`config.mk`:
```
export PLATFORM = asap7
export DESIGN_NAME = cv32e40p_fetch_aligner
export DESIGN_NICKNAME = d
export VERILOG_FILES = /design/src/rtl/cv32e40p_fetch_aligner.sv
export SDC_FILE = /design/constraint.sdc
export NUM_CORES = 1
export LEC_CHECK = 0
export BUFFER_PORTS_ARGS = -buffer_cell BUFx2_ASAP7_75t_R
export CORE_MARGIN = 1
export CORE_UTILIZATION = 40
export CORNER = BC
export DETAILED_ROUTE_END_ITERATION = 8
export PLACE_DENSITY = 0.7
export SLEW_MARGIN = 20
export SYNTH_ARGS = -nofsm -noshare
export SYNTH_HDL_FRONTEND = slang
export SYNTH_SLANG_ARGS = --single-unit
```
`constraint.sdc`:
```
# times in ps, capacitances in fF
create_clock -name clk -period 270 [get_ports clk]
set_input_delay 81 -clock clk [delete_from_list [all_inputs] [get_ports clk]]
set_output_delay 81 -clock clk [all_outputs]
set_load 2 [all_outputs]
```
`src/rtl/cv32e40p_fetch_aligner.sv`:
```
// rtl/cv32e40p_fetch_aligner.sv - realigns prefetch words into whole RV32I/RV32IC instructions with PC
//
// Purpose:
//   Takes word-aligned 32-bit fetch words and presents complete instructions with their PC.
//   Handles 32-bit instructions that straddle a word boundary and compressed instructions in
//   either halfword.
//
// Configuration macro: CV32E40P_ALIGNER_RVC_EN
//   defined   - RV32IC realignment (ALIGNED / MISALIGNED / BRANCH_MIS)
//   undefined - RV32I pass-through, PC steps by 4, bits [1:0] of every address forced to 0
//
// Ports:
//   clk, rst              clock, synchronous active-high reset
//   fetch_valid_i/rdata_i prefetch word (word-aligned address)
//   fetch_ready_o         word consumed this cycle
//   instr_valid_o/ready_i instruction handshake
//   instr_rdata_o         instruction, compressed ones zero-extended in [31:16]
//   instr_is_compressed_o instr_rdata_o[1:0] != 2'b11
//   pc_o                  PC of instr_rdata_o
//   branch_i/addr_i       redirect, highest priority

module cv32e40p_fetch_aligner #(
    parameter logic [31:0] BOOT_ADDR = 32'h0000_0080
) (
    input  logic        clk,
    input  logic        rst,
    input  logic        fetch_valid_i,
    input  logic [31:0] fetch_rdata_i,
    output logic        fetch_ready_o,
    output logic        instr_valid_o,
    input  logic        instr_ready_i,
    output logic [31:0] instr_rdata_o,
    output logic        instr_is_compressed_o,
    output logic [31:0] pc_o,
    input  logic        branch_i,
    input  logic [31:0] branch_addr_i
);

`ifdef CV32E40P_ALIGNER_RVC_EN

    typedef enum logic [1:0] {
        ALIGNED    = 2'd0,
        MISALIGNED = 2'd1,
        BRANCH_MIS = 2'd2
    } state_e;

    state_e      state_q, state_d;
    logic [31:0] pc_q, pc_d;
    logic [15:0] resid_q, resid_d;

    always_comb begin
        state_d       = state_q;
        pc_d          = pc_q;
        resid_d       = resid_q;
        instr_valid_o = 1'b0;
        fetch_ready_o = 1'b0;
        instr_rdata_o = fetch_rdata_i;

        if (rst) begin
            // Handshakes stay quiet while the flops are being reset.
            instr_valid_o = 1'b0;
            fetch_ready_o = 1'b0;
        end else if (branch_i) begin
            // Drop whatever word is presented; it belongs to the old path.
            fetch_ready_o = 1'b1;
            pc_d          = branch_addr_i & ~32'h1;
            resid_d       = 16'h0;
            state_d       = branch_addr_i[1] ? BRANCH_MIS : ALIGNED;
        end else begin
            case (state_q)
                ALIGNED: begin
                    if (fetch_valid_i) begin
                        instr_valid_o = 1'b1;
                        if (fetch_rdata_i[1:0] != 2'b11) begin
                            instr_rdata_o = {16'h0, fetch_rdata_i[15:0]};
                            if (instr_ready_i) begin
                                fetch_ready_o = 1'b1;
                                resid_d       = fetch_rdata_i[31:16];
                                pc_d          = pc_q + 32'd2;
                                state_d       = MISALIGNED;
                            end
                        end else begin
                            instr_rdata_o = fetch_rdata_i;
                            if (instr_ready_i) begin
                                fetch_ready_o = 1'b1;
                                pc_d          = pc_q + 32'd4;
                            end
                        end
                    end
                end
                MISALIGNED: begin
                    if (resid_q[1:0] != 2'b11) begin
                        // Residual compressed instruction needs no new word.
                        instr_valid_o = 1'b1;
                        instr_rdata_o = {16'h0, resid_q};
                        if (instr_ready_i) begin
                            pc_d    = pc_q + 32'd2;
                            state_d = ALIGNED;
                        end
                    end else if (fetch_valid_i) begin
                        instr_valid_o = 1'b1;
                        instr_rdata_o = {fetch_rdata_i[15:0], resid_q};
                        if (instr_ready_i) begin
                            fetch_ready_o = 1'b1;
                            resid_d       = fetch_rdata_i[31:16];
                            pc_d          = pc_q + 32'd4;
                        end
                    end
                end
                BRANCH_MIS: begin
                    if (fetch_valid_i) begin
                        if (fetch_rdata_i[17:16] != 2'b11) begin
                            instr_valid_o = 1'b1;
                            instr_rdata_o = {16'h0, fetch_rdata_i[31:16]};
                            if (instr_ready_i) begin
                                fetch_ready_o = 1'b1;
                                pc_d          = pc_q + 32'd2;
                                state_d       = ALIGNED;
                            end
                        end else begin
                            // First half of a straddling instruction: park it, pc unchanged.
                            fetch_ready_o = 1'b1;
                            resid_d       = fetch_rdata_i[31:16];
                            state_d       = MISALIGNED;
                        end
                    end
                end
                default: begin
                    state_d = ALIGNED;
                end
            endcase
        end
    end

    always_ff @(posedge clk) begin
        if (rst) begin
            state_q <= ALIGNED;
            pc_q    <= BOOT_ADDR & ~32'h1;
            resid_q <= 16'h0;
        end else begin
            state_q <= state_d;
            pc_q    <= pc_d;
            resid_q <= resid_d;
        end
    end

    assign instr_is_compressed_o = (instr_rdata_o[1:0] != 2'b11);
    assign pc_o                  = pc_q;

`else

    logic [31:0] pc_q, pc_d;

    always_comb begin
        instr_rdata_o = fetch_rdata_i;
        instr_valid_o = fetch_valid_i & ~branch_i & ~rst;
        fetch_ready_o = ~rst & ((instr_valid_o & instr_ready_i) | branch_i);
        pc_d          = pc_q;
        if (branch_i) begin
            pc_d = branch_addr_i & ~32'h3;
        end else if (instr_valid_o && instr_ready_i) begin
            pc_d = pc_q + 32'd4;
        end
    end

    always_ff @(posedge clk) begin
        if (rst) begin
            pc_q <= BOOT_ADDR & ~32'h3;
        end else begin
            pc_q <= pc_d;
        end
    end

    assign instr_is_compressed_o = 1'b0;
    assign pc_o                  = pc_q;

`endif

endmodule

```
==> results.yml, run 1 <==
setup_path:
  crit_arrival_ps: 168
  cpPeakStageDelay_ps: 19
  crit_top_cell: "BUFx2"
  crit_path_start_kind: "primary input"
  crit_fanout: 3
  path_delay_family: "simple AND/OR/NAND/NOR gates"
  worstPathCellList: "BUFx2 -> NAND2x1 -> OR2x2 -> AND2x2 -> NOR2x1 -> BUFx2"
  cp_num_buf_inv: 2
  crit_slowest_cell: "AND2x2"
  worstSetupPathType: "in -> out"
  cp.required_ps: 189
  setup.worst_path.end_class: "output port"
timing:
  skew_ps: 2.342
  fin_crit_sh_pct: 92.23
  slew_headroom_pct: 80.22
  setup_ws_ps: 20.97
  worst_pin_slew_ps: 63.31
  finalSetupTns_ps: 0
  rsz0062_at_grt: "no"
  setup_viol: 0
  drv_slew: 0
  period_minus_slack_ps: 249.0
  hold_violations: 0
  fmax_mhz: 4016
grt:
  grt_max_degree: 27
  globalRoutem4Util_pct: 3.844
  grt.total_usage_pct: 7.761
  globalRoutem3Util_pct: 13.99
  grt_pass1_vias: 2657
  grt-ovfl-total: 0
  grtUsagem2_pct: 16.92
  grt_pass1_wl_um: 1231
  grt_most_used_layer: "M2"
power:
  vdd_drop_max_mv: 2.430
  powerDensity_nw_per_um2: 10720
  power_uw: 405.9
  leakagePower_nw: 22.64
clock_network:
  cts_hold_buf: 0
  cts.sinks: 30
  cts_root_buffer: "BUFx2"
  cts_setup_buffers: 0
  h-tree-depth: 2
  insertion_delay_ps: 37
  cts_tree: "done"
  cts_resized: 0
  clock_path_buffers: 2
  cts_buffers: 5
  clk_pin_slew_ps: 22
detailed_routing:
  routedWlPerCell_um: 1.947
  wl_m4_um: 107
  wl_m2_um: 289
  drt-total-wl_um: 775
  via_per_inst: 6.967
  first_pass_iters: 5
  first_iter_violations: 49
  num_vias: 2773
  final_antenna_net_count: 0
  drc: 0
  wl_m3_um: 330
final_layout:
  final_cell_mix: "71 x BUFx2, 35 x INVx1, 30 x DFFHQNx1"
  largest_reg_flops: 30
  mostFrequentLayoutCell: "BUFx2"
  final_cells: 398
  n_fill_cell: 453
  nets: 400
  area_delta_synth_final_pct: 14.80
  finalInstanceArea_um2: 37.88
  drive_above_1_share_pct: 44.88
  diodes: 0
place:
  hpwl_um: 600.3
  placed_area_um2: 37.16
  port_buffers: 66
  place_inst: 390
  gp_congestion: 0.5692
  dpl_worst_slack_ps: 20.97
die:
  pin_count: 136
  core-area_um2: 80.35
  rows: 33
  start_util_pct: 41.06
  die_h_um: 11.08
  dieArea_um2: 122.8
  fp.dieW_um: 11.08
synthesis:
  synth_seq_area_share_pct: 26.51
  synth_area_um2: 33.00
  yosysUniqueCellTypes: 32
  synthCells: 294
  yosys_warnings: 1
  postSynthAreaPerCell_um2: 0.1122
  synth-seq-cells: 30
outcome:
  status: "finished clean"
flow_run:
  drv_cap: 0
min_path:
  hp-class: "reg -> reg"
==> worst min-delay path, cell delays in order, from the launching register on <==
cell and delay [ps]:
DFFHQNx1 44, INVx1 14, OAI22x1 8
==> power by group <==
group,switching [mW],internal [mW],leakage (nW)
Clock,0.0608,0.0514,0.478
Combinational,0.0461,0.0528,17.3
Sequential,0.0157,0.179,4.82
Total,0.123,0.283,22.6
==> synth_stat cells (all sizes together) <==
cell | instances | area share [%]
DFFHQN | 30 | 27
OR4 | 18 | 5.7
AND4 | 1 | 0.31
AO22 | 2 | 0.80
AND2 | 14 | 3.7
OAI22 | 1 | 0.44
NOR3 | 3 | 1.5
TIELO | 1 | 0.13
XNOR2 | 11 | 5.4
NAND3 | 1 | 0.49
AO21 | 14 | 3.7
AO32 | 3 | 1.1
AOI21 | 6 | 2.1
OA211 | 13 | 4.6
BUF | 48 | 11
INV | 35 | 4.6
OR3 | 27 | 7.3
AOI22 | 3 | 1.3
NAND2 | 6 | 1.6
NOR2 | 12 | 3.2
OR5 | 11 | 3.9
OA21 | 14 | 4.3
OA31 | 1 | 0.66
OR2 | 8 | 2.1
AND3 | 4 | 1.1
OAI21 | 7 | 2.5
==> path summary, 6_finish.rpt <==
path | cells past startpoint | start | to | slack, ps
worst min-delay path | 2 | pc_o[13]$_SDFFE_PP0P_ | pc_o[13]$_SDFFE_PP0P_ | 53
worst max-delay path | 6 | fetch_valid_i | fetch_ready_o | 21
worst min register to register | 2 | pc_o[13]$_SDFFE_PP0P_ | pc_o[13]$_SDFFE_PP0P_ | 53
worst max register to register | 5 | pc_o[2]$_SDFFE_PP0P_ | pc_o[31]$_SDFFE_PP0P_ | 42
==> area by class of cell <==
cell class	count	area (µm²)	area share, %
clock buffer	8	0.7144	1.886
tie	3	0.1312	0.3464
multi-input combinational	180	19.09	50.38
timing repair buffer	76	5.745	15.17
inverter	35	1.531	4.042
tap	66	1.925	5.081
sequential	30	8.748	23.09
==> logic make-up after synthesis <==
group                  share of synthesized area [%]
XOR/XNOR                                       5.435
flip-flops                                     26.51
AND/OR/NAND/NOR                                30.89
buffers and inverters                          15.51
other                                         0.1326
AO/OA/AOI/OAI                                  21.52
==> stage by stage <==
stage / hold WS [ps] / util (%)
2_1_floorplan: 51.52 / -
3_3_place_gp: 51.81 / 46.25
3_5_place_dp: 52.07 / 46.25
4_1_cts: 52.46 / 47.14
5_1_grt: 52.96 / 47.14
6_report: 52.83 / 47.14
==> routing by layer <==
| layer | vias up | share of wire (%) |
|---|---|---|
| M3 | 208 | 43 |
| M1 | 1062 | - |
| M7 | - | 0 |
| M4 | 83 | 14 |
| M2 | 1406 | 37 |
| M5 | 14 | 5.9 |
| M6 | 0 | 0.26 |
No activity file was read; power rests on OpenSTA's default activity.
==> run 2: changes to the inputs <==
Settings changed: PLACE_DENSITY 0.7 to 0.72.
==> run 2 against run 1 <==
Against the previous run: total power up 0.91%; clock-buffer cell count unchanged; maximum frequency down 0.12%; clock power about the same; utilization up 0.11 points; register-to-register slack worse by 6 ps; cell count up 0.25%; first-iteration DRC count up 22%; critical path type unchanged; largest power group unchanged.
==> results.yml, run 2 (same netlist as run 1, synthesis figures left out) <==
setup_path:
  cp.required_ps: 189
  r2r-start: "pc_o[6]$_SDFFE_PP0P_"
  worstPathCellList: "BUFx2 -> OR2x2 -> AND2x2 -> NOR2x1 -> BUFx2"
  rr_worst_depth: 5
  crit_fanout: 8
  regToRegSetupSlack_ps: 36
  crit_path_start_kind: "primary input"
  cp_num_buf_inv: 2
  worstSetupPathType: "in -> out"
  crit_arrival_ps: 168
  crit_slowest_cell: "OR2x2"
  crit_top_cell: "BUFx2"
  cpPeakStageDelay_ps: 20
  reg2reg_to: "pc_o[31]$_SDFFE_PP0P_"
  startpoint: "rst"
  setup.worst_path.end_class: "output port"
  path_delay_family: "simple AND/OR/NAND/NOR gates"
detailed_routing:
  wl_m2_um: 293
  routedWlPerCell_um: 1.960
  drt-total-wl_um: 782
  first_iter_violations: 60
  first_pass_iters: 3
  via_per_inst: 7.045
  final_antenna_net_count: 0
  drc: 0
  num_vias: 2811
  wl_m4_um: 101
  wl_m3_um: 333
outcome:
  status: "finished clean"
clock_network:
  insertion_delay_ps: 38
  cts_root_buffer: "BUFx2"
  cts_buffers: 5
  clk_pin_slew_ps: 23
  cts_resized: 0
  clock_path_buffers: 2
  cts_hold_buf: 0
  cts_tree: "done"
  h-tree-depth: 2
  cts.sinks: 30
  cts_setup_buffers: 0
final_layout:
  multiInputGateArea_um2: 19.09
  final_cell_mix: "71 x BUFx2, 35 x INVx1, 30 x DFFHQNx1"
  regArea_um2: 8.748
  n_fill_cell: 470
  area_delta_synth_final_pct: 15.07
  diodes: 0
  utilization_pct: 47.25
  drive_above_1_share_pct: 45.05
  nets: 401
  largest_reg_flops: 30
  mostFrequentLayoutCell: "BUFx2"
power:
  power_uw: 409.6
  pwr-share-clk_pct: 27.9
  combPwrFrac_pct: 24.6
  vdd_drop_max_mv: 2.957
  powerDensity_nw_per_um2: 10790
  seqPwrFrac_pct: 47.5
  internal-power_uw: 284.4
  leakagePower_nw: 22.57
  p_sw_share_pct: 30.56
  p_switching_uw: 125.2
timing:
  fin_crit_sh_pct: 92.35
  slew_headroom_pct: 79.41
  worst_pin_slew_ps: 65.90
  fmax_mhz: 4011
  period_minus_slack_ps: 249.3
  finalSetupTns_ps: 0
  skew_ps: 3.431
  drv_slew: 0
  rsz0062_at_grt: "no"
  hold_violations: 0
  setup_viol: 0
die:
  core-area_um2: 80.35
  die_h_um: 11.08
  start_util_pct: 41.06
  pin_count: 136
  fp.dieW_um: 11.08
  dieArea_um2: 122.8
  rows: 33
grt:
  grt.total_usage_pct: 7.658
  grt_pass1_wl_um: 1227
  grt_pass1_vias: 2594
  grt_max_degree: 26
  grt-ovfl-total: 0
place:
  gp_congestion: 0.5632
  hpwl_um: 600.8
  port_buffers: 66
min_path:
  whs_path_depth: 2
  hp-class: "reg -> reg"
  hold_end: "pc_o[13]$_SDFFE_PP0P_"
  holdCritStartpoint: "pc_o[13]$_SDFFE_PP0P_"
flow_run:
  drv_cap: 0
run 2: how the worst max path moves through the flow:
stage	slack (ps)	depth (start not counted)	to
after floorplan	8	5	fetch_ready_o
after global placement	21	5	fetch_ready_o
after detailed placement	20	5	fetch_ready_o
after CTS	20	5	fetch_ready_o
after global routing	17	5	fetch_ready_o
final	21	5	fetch_ready_o
run 2: per-layer routing:
| metal | vias up | GRT usage (%) |
|---|---|---|
| M1 | 1063 | - |
| M2 | 1428 | 16.90 |
| M3 | 213 | 13.84 |
| M4 | 103 | 3.384 |
| M5 | 4 | 3.549 |
| M6 | 0 | 0.1045 |
| M7 | - | 0 |
run 2: worst reg2reg max path, stage by stage (launching register included):
cell	delay [ps]
DFFHQNx1	48
OR5x1	62
OR3x1	44
OR5x1	39
XNOR2x2	22
OA21x2	14
run 2: through the flow:
step	setup slack, ps	hold WS (ps)	cells	area [µm²]
after floorplan	7.760	51.52	296	33.08
after CTS	20.04	52.33	399	37.97
final	20.66	53.33	399	37.97
after global placement	20.88	51.95	391	37.25
after global routing	17.00	53.95	399	37.97
after detailed placement	20.29	51.59	391	37.25
run 2: cell type report:
cell class	count	share of cell area, %
Multi-Input combinational cell	180	50.27
Sequential cell	30	23.04
Timing Repair Buffer	77	15.36
Tap cell	66	5.069
Inverter	35	4.032
Clock buffer	8	1.882
Tie cell	3	0.3456
run 2: power by group through the flow:
stage	registers, mW	clock network (mW)	logic [mW]
2_1_floorplan	0.199	0	0.0836
3_3_place_gp	0.200	0	0.101
3_5_place_dp	0.200	0	0.101
4_1_cts	0.194	0.114	0.102
5_1_grt	0.195	0.120	0.106
6_report	0.195	0.114	0.101
==> run 3: changes to the inputs <==
Settings changed: CORE_ASPECT_RATIO set to 2.
==> run 3 against run 2 <==
Against the previous run: critical path type unchanged; non-clock buffer count down 3; combinational power about the same; clock-buffer cell count down 2; critical path depth up 1; utilization up 0.53 points; maximum frequency down 0.39%; clock power up 8%; largest cell class unchanged; sequential share of layout area down 0.40 points.
==> results.yml, run 3 (same netlist as run 1, synthesis figures left out) <==
detailed_routing:
  first_pass_iters: 3
  num_vias: 2722
  final_antenna_net_count: 0
  drc: 0
  first_iter_violations: 79
  via_per_inst: 6.420
  routedWlPerCell_um: 1.873
  drt-total-wl_um: 794
place:
  port_buffers: 66
  hpwl_um: 625.7
  gp_congestion: 0.5096
  dpl_worst_slack_ps: 19.97
  placed_area_um2: 37.86
grt:
  grt.total_usage_pct: 7.900
  grt-ovfl-total: 0
  grt_pass1_wl_um: 1236
  grt_max_degree: 38
  grt_pass1_vias: 2646
timing:
  finalSetupTns_ps: 0
  rsz0062_at_grt: "no"
  holdWs_ps: 52.00
  worst_pin_slew_ps: 63.81
  drv_slew: 0
  fmax_mhz: 3995
  setup_viol: 0
  fin_crit_sh_pct: 92.71
  setup_ws_ps: 19.68
  slew_headroom_pct: 80.06
  skew_ps: 2.651
  period_minus_slack_ps: 250.3
  hold_violations: 0
power:
  p_sw_share_pct: 30.83
  vdd_drop_max_mv: 2.669
  seqPwrFrac_pct: 46.7
  internal-power_uw: 290.1
  combPwrFrac_pct: 24.0
  p_switching_uw: 129.3
  powerDensity_nw_per_um2: 10850
  leakagePower_nw: 22.52
  pwr-share-clk_pct: 29.3
die:
  start_util_pct: 40.80
  core-area_um2: 80.86
  fp.dieW_um: 8.422
  die_h_um: 14.84
  pin_count: 136
  rows: 47
  dieArea_um2: 125.0
setup_path:
  crit_path_start_kind: "primary input"
  crit_arrival_ps: 169
  crit_slowest_cell: "AND2x2"
  r2r-start: "pc_o[6]$_SDFFE_PP0P_"
  worstPathCellList: "BUFx2 -> NAND2x1 -> OR2x2 -> AND2x2 -> NOR2x1 -> BUFx2"
  worstSetupPathType: "in -> out"
  regToRegSetupSlack_ps: 40
  cpPeakStageDelay_ps: 19
  path_delay_family: "simple AND/OR/NAND/NOR gates"
  crit_top_cell: "BUFx2"
  cp.required_ps: 189
  cp_num_buf_inv: 2
  reg2reg_to: "pc_o[31]$_SDFFE_PP0P_"
  rr_worst_depth: 5
  setup.worst_path.end_class: "output port"
  crit_fanout: 3
final_layout:
  utilization_pct: 47.78
  final_cell_mix: "66 x BUFx2, 35 x INVx1, 30 x DFFHQNx1"
  diodes: 0
  n_fill_cell: 490
  area_delta_synth_final_pct: 17.10
  largest_reg_flops: 30
  finalInstanceArea_um2: 38.64
  drive_above_1_share_pct: 44.55
  mostFrequentLayoutCell: "BUFx2"
  nets: 398
outcome:
  status: "finished clean"
clock_network:
  cts_setup_buffers: 0
  cts_resized: 0
  cts_hold_buf: 0
  cts_root_buffer: "BUFx4"
  cts.sinks: 30
  clk_pin_slew_ps: 17
  cts_tree: "done"
  clock_path_buffers: 2
  insertion_delay_ps: 42
  h-tree-depth: 2
  cts_buffers: 5
min_path:
  hold_end: "pc_o[22]$_SDFFE_PP0P_"
  whs_path_depth: 3
  hp-class: "in -> reg"
  holdCritStartpoint: "branch_addr_i[22]"
flow_run:
  drv_cap: 0
run 3: cell count changes in the layout (fill, tap and decap cells not counted):
| cell | change |
|---|---|
| BUFx4f | -2 |
| BUFx3 | -4 |
| INVx3 | +2 |
| BUFx2 | -5 |
| BUFx6f | +1 |
| BUFx4 | +5 |
run 3: metal layers:
| layer | GRT usage [%] | vias to the layer above | part of all wire (%) | wire length, µm |
|---|---|---|---|---|
| M2 | 13.34 | 1401 | 29 | 231 |
| M5 | 3.878 | 2 | 6.2 | 49 |
| M1 | - | 1058 | - | - |
| M6 | 0.05491 | 0 | 0 | 0 |
| M7 | 0 | - | 0 | 0 |
| M4 | 2.561 | 77 | 8.4 | 67 |
| M3 | 18.10 | 184 | 56 | 445 |
run 3: area by class of cell:
cell class                      count  area, µm²  share of cell area [%]
Inverter                           35      1.531                   3.962
Clock buffer                        6     0.6269                   1.623
Tie cell                            3     0.1312                  0.3396
Tap cell                           94      2.741                   7.094
Timing Repair Buffer               74      5.628                   14.57
Clock inverter                      2     0.1458                  0.3774
Multi-Input combinational cell    180      19.09                   49.40
Sequential cell                    30      8.748                   22.64
run 3: worst max path at each step:
stage	startpoint	end	slack (ps)	depth (start not counted)
after floorplan	fetch_valid_i	fetch_ready_o	8	5
after global placement	rst	fetch_ready_o	21	5
after detailed placement	fetch_valid_i	fetch_ready_o	20	6
after CTS	fetch_valid_i	fetch_ready_o	20	6
after global routing	fetch_valid_i	fetch_ready_o	17	6
final	fetch_valid_i	fetch_ready_o	20	6
run 3: power groups by stage:
| stage | Clock [mW] | Sequential (mW) | Combinational (mW) |
|---|---|---|---|
| finish | 0.123 | 0.196 | 0.100 |
| CTS | 0.124 | 0.196 | 0.101 |
| global route | 0.129 | 0.197 | 0.105 |
| detailed placement | 0 | 0.201 | 0.101 |
| global placement | 0 | 0.201 | 0.100 |
| floorplan | 0 | 0.199 | 0.0836 |
run 3: worst min-delay path, cell delays in order:
cell and delay [ps]:
BUFx2 11, AOI22x1 7, AOI21x1 7
run 3: stage by stage:
| stage | total power, mW | cells |
|---|---|---|
| 2_1_floorplan | 0.2822 | 296 |
| 3_3_place_gp | 0.3011 | 416 |
| 3_5_place_dp | 0.3020 | 416 |
| 4_1_cts | 0.4207 | 424 |
| 5_1_grt | 0.4307 | 424 |
| 6_report | 0.4194 | 424 |
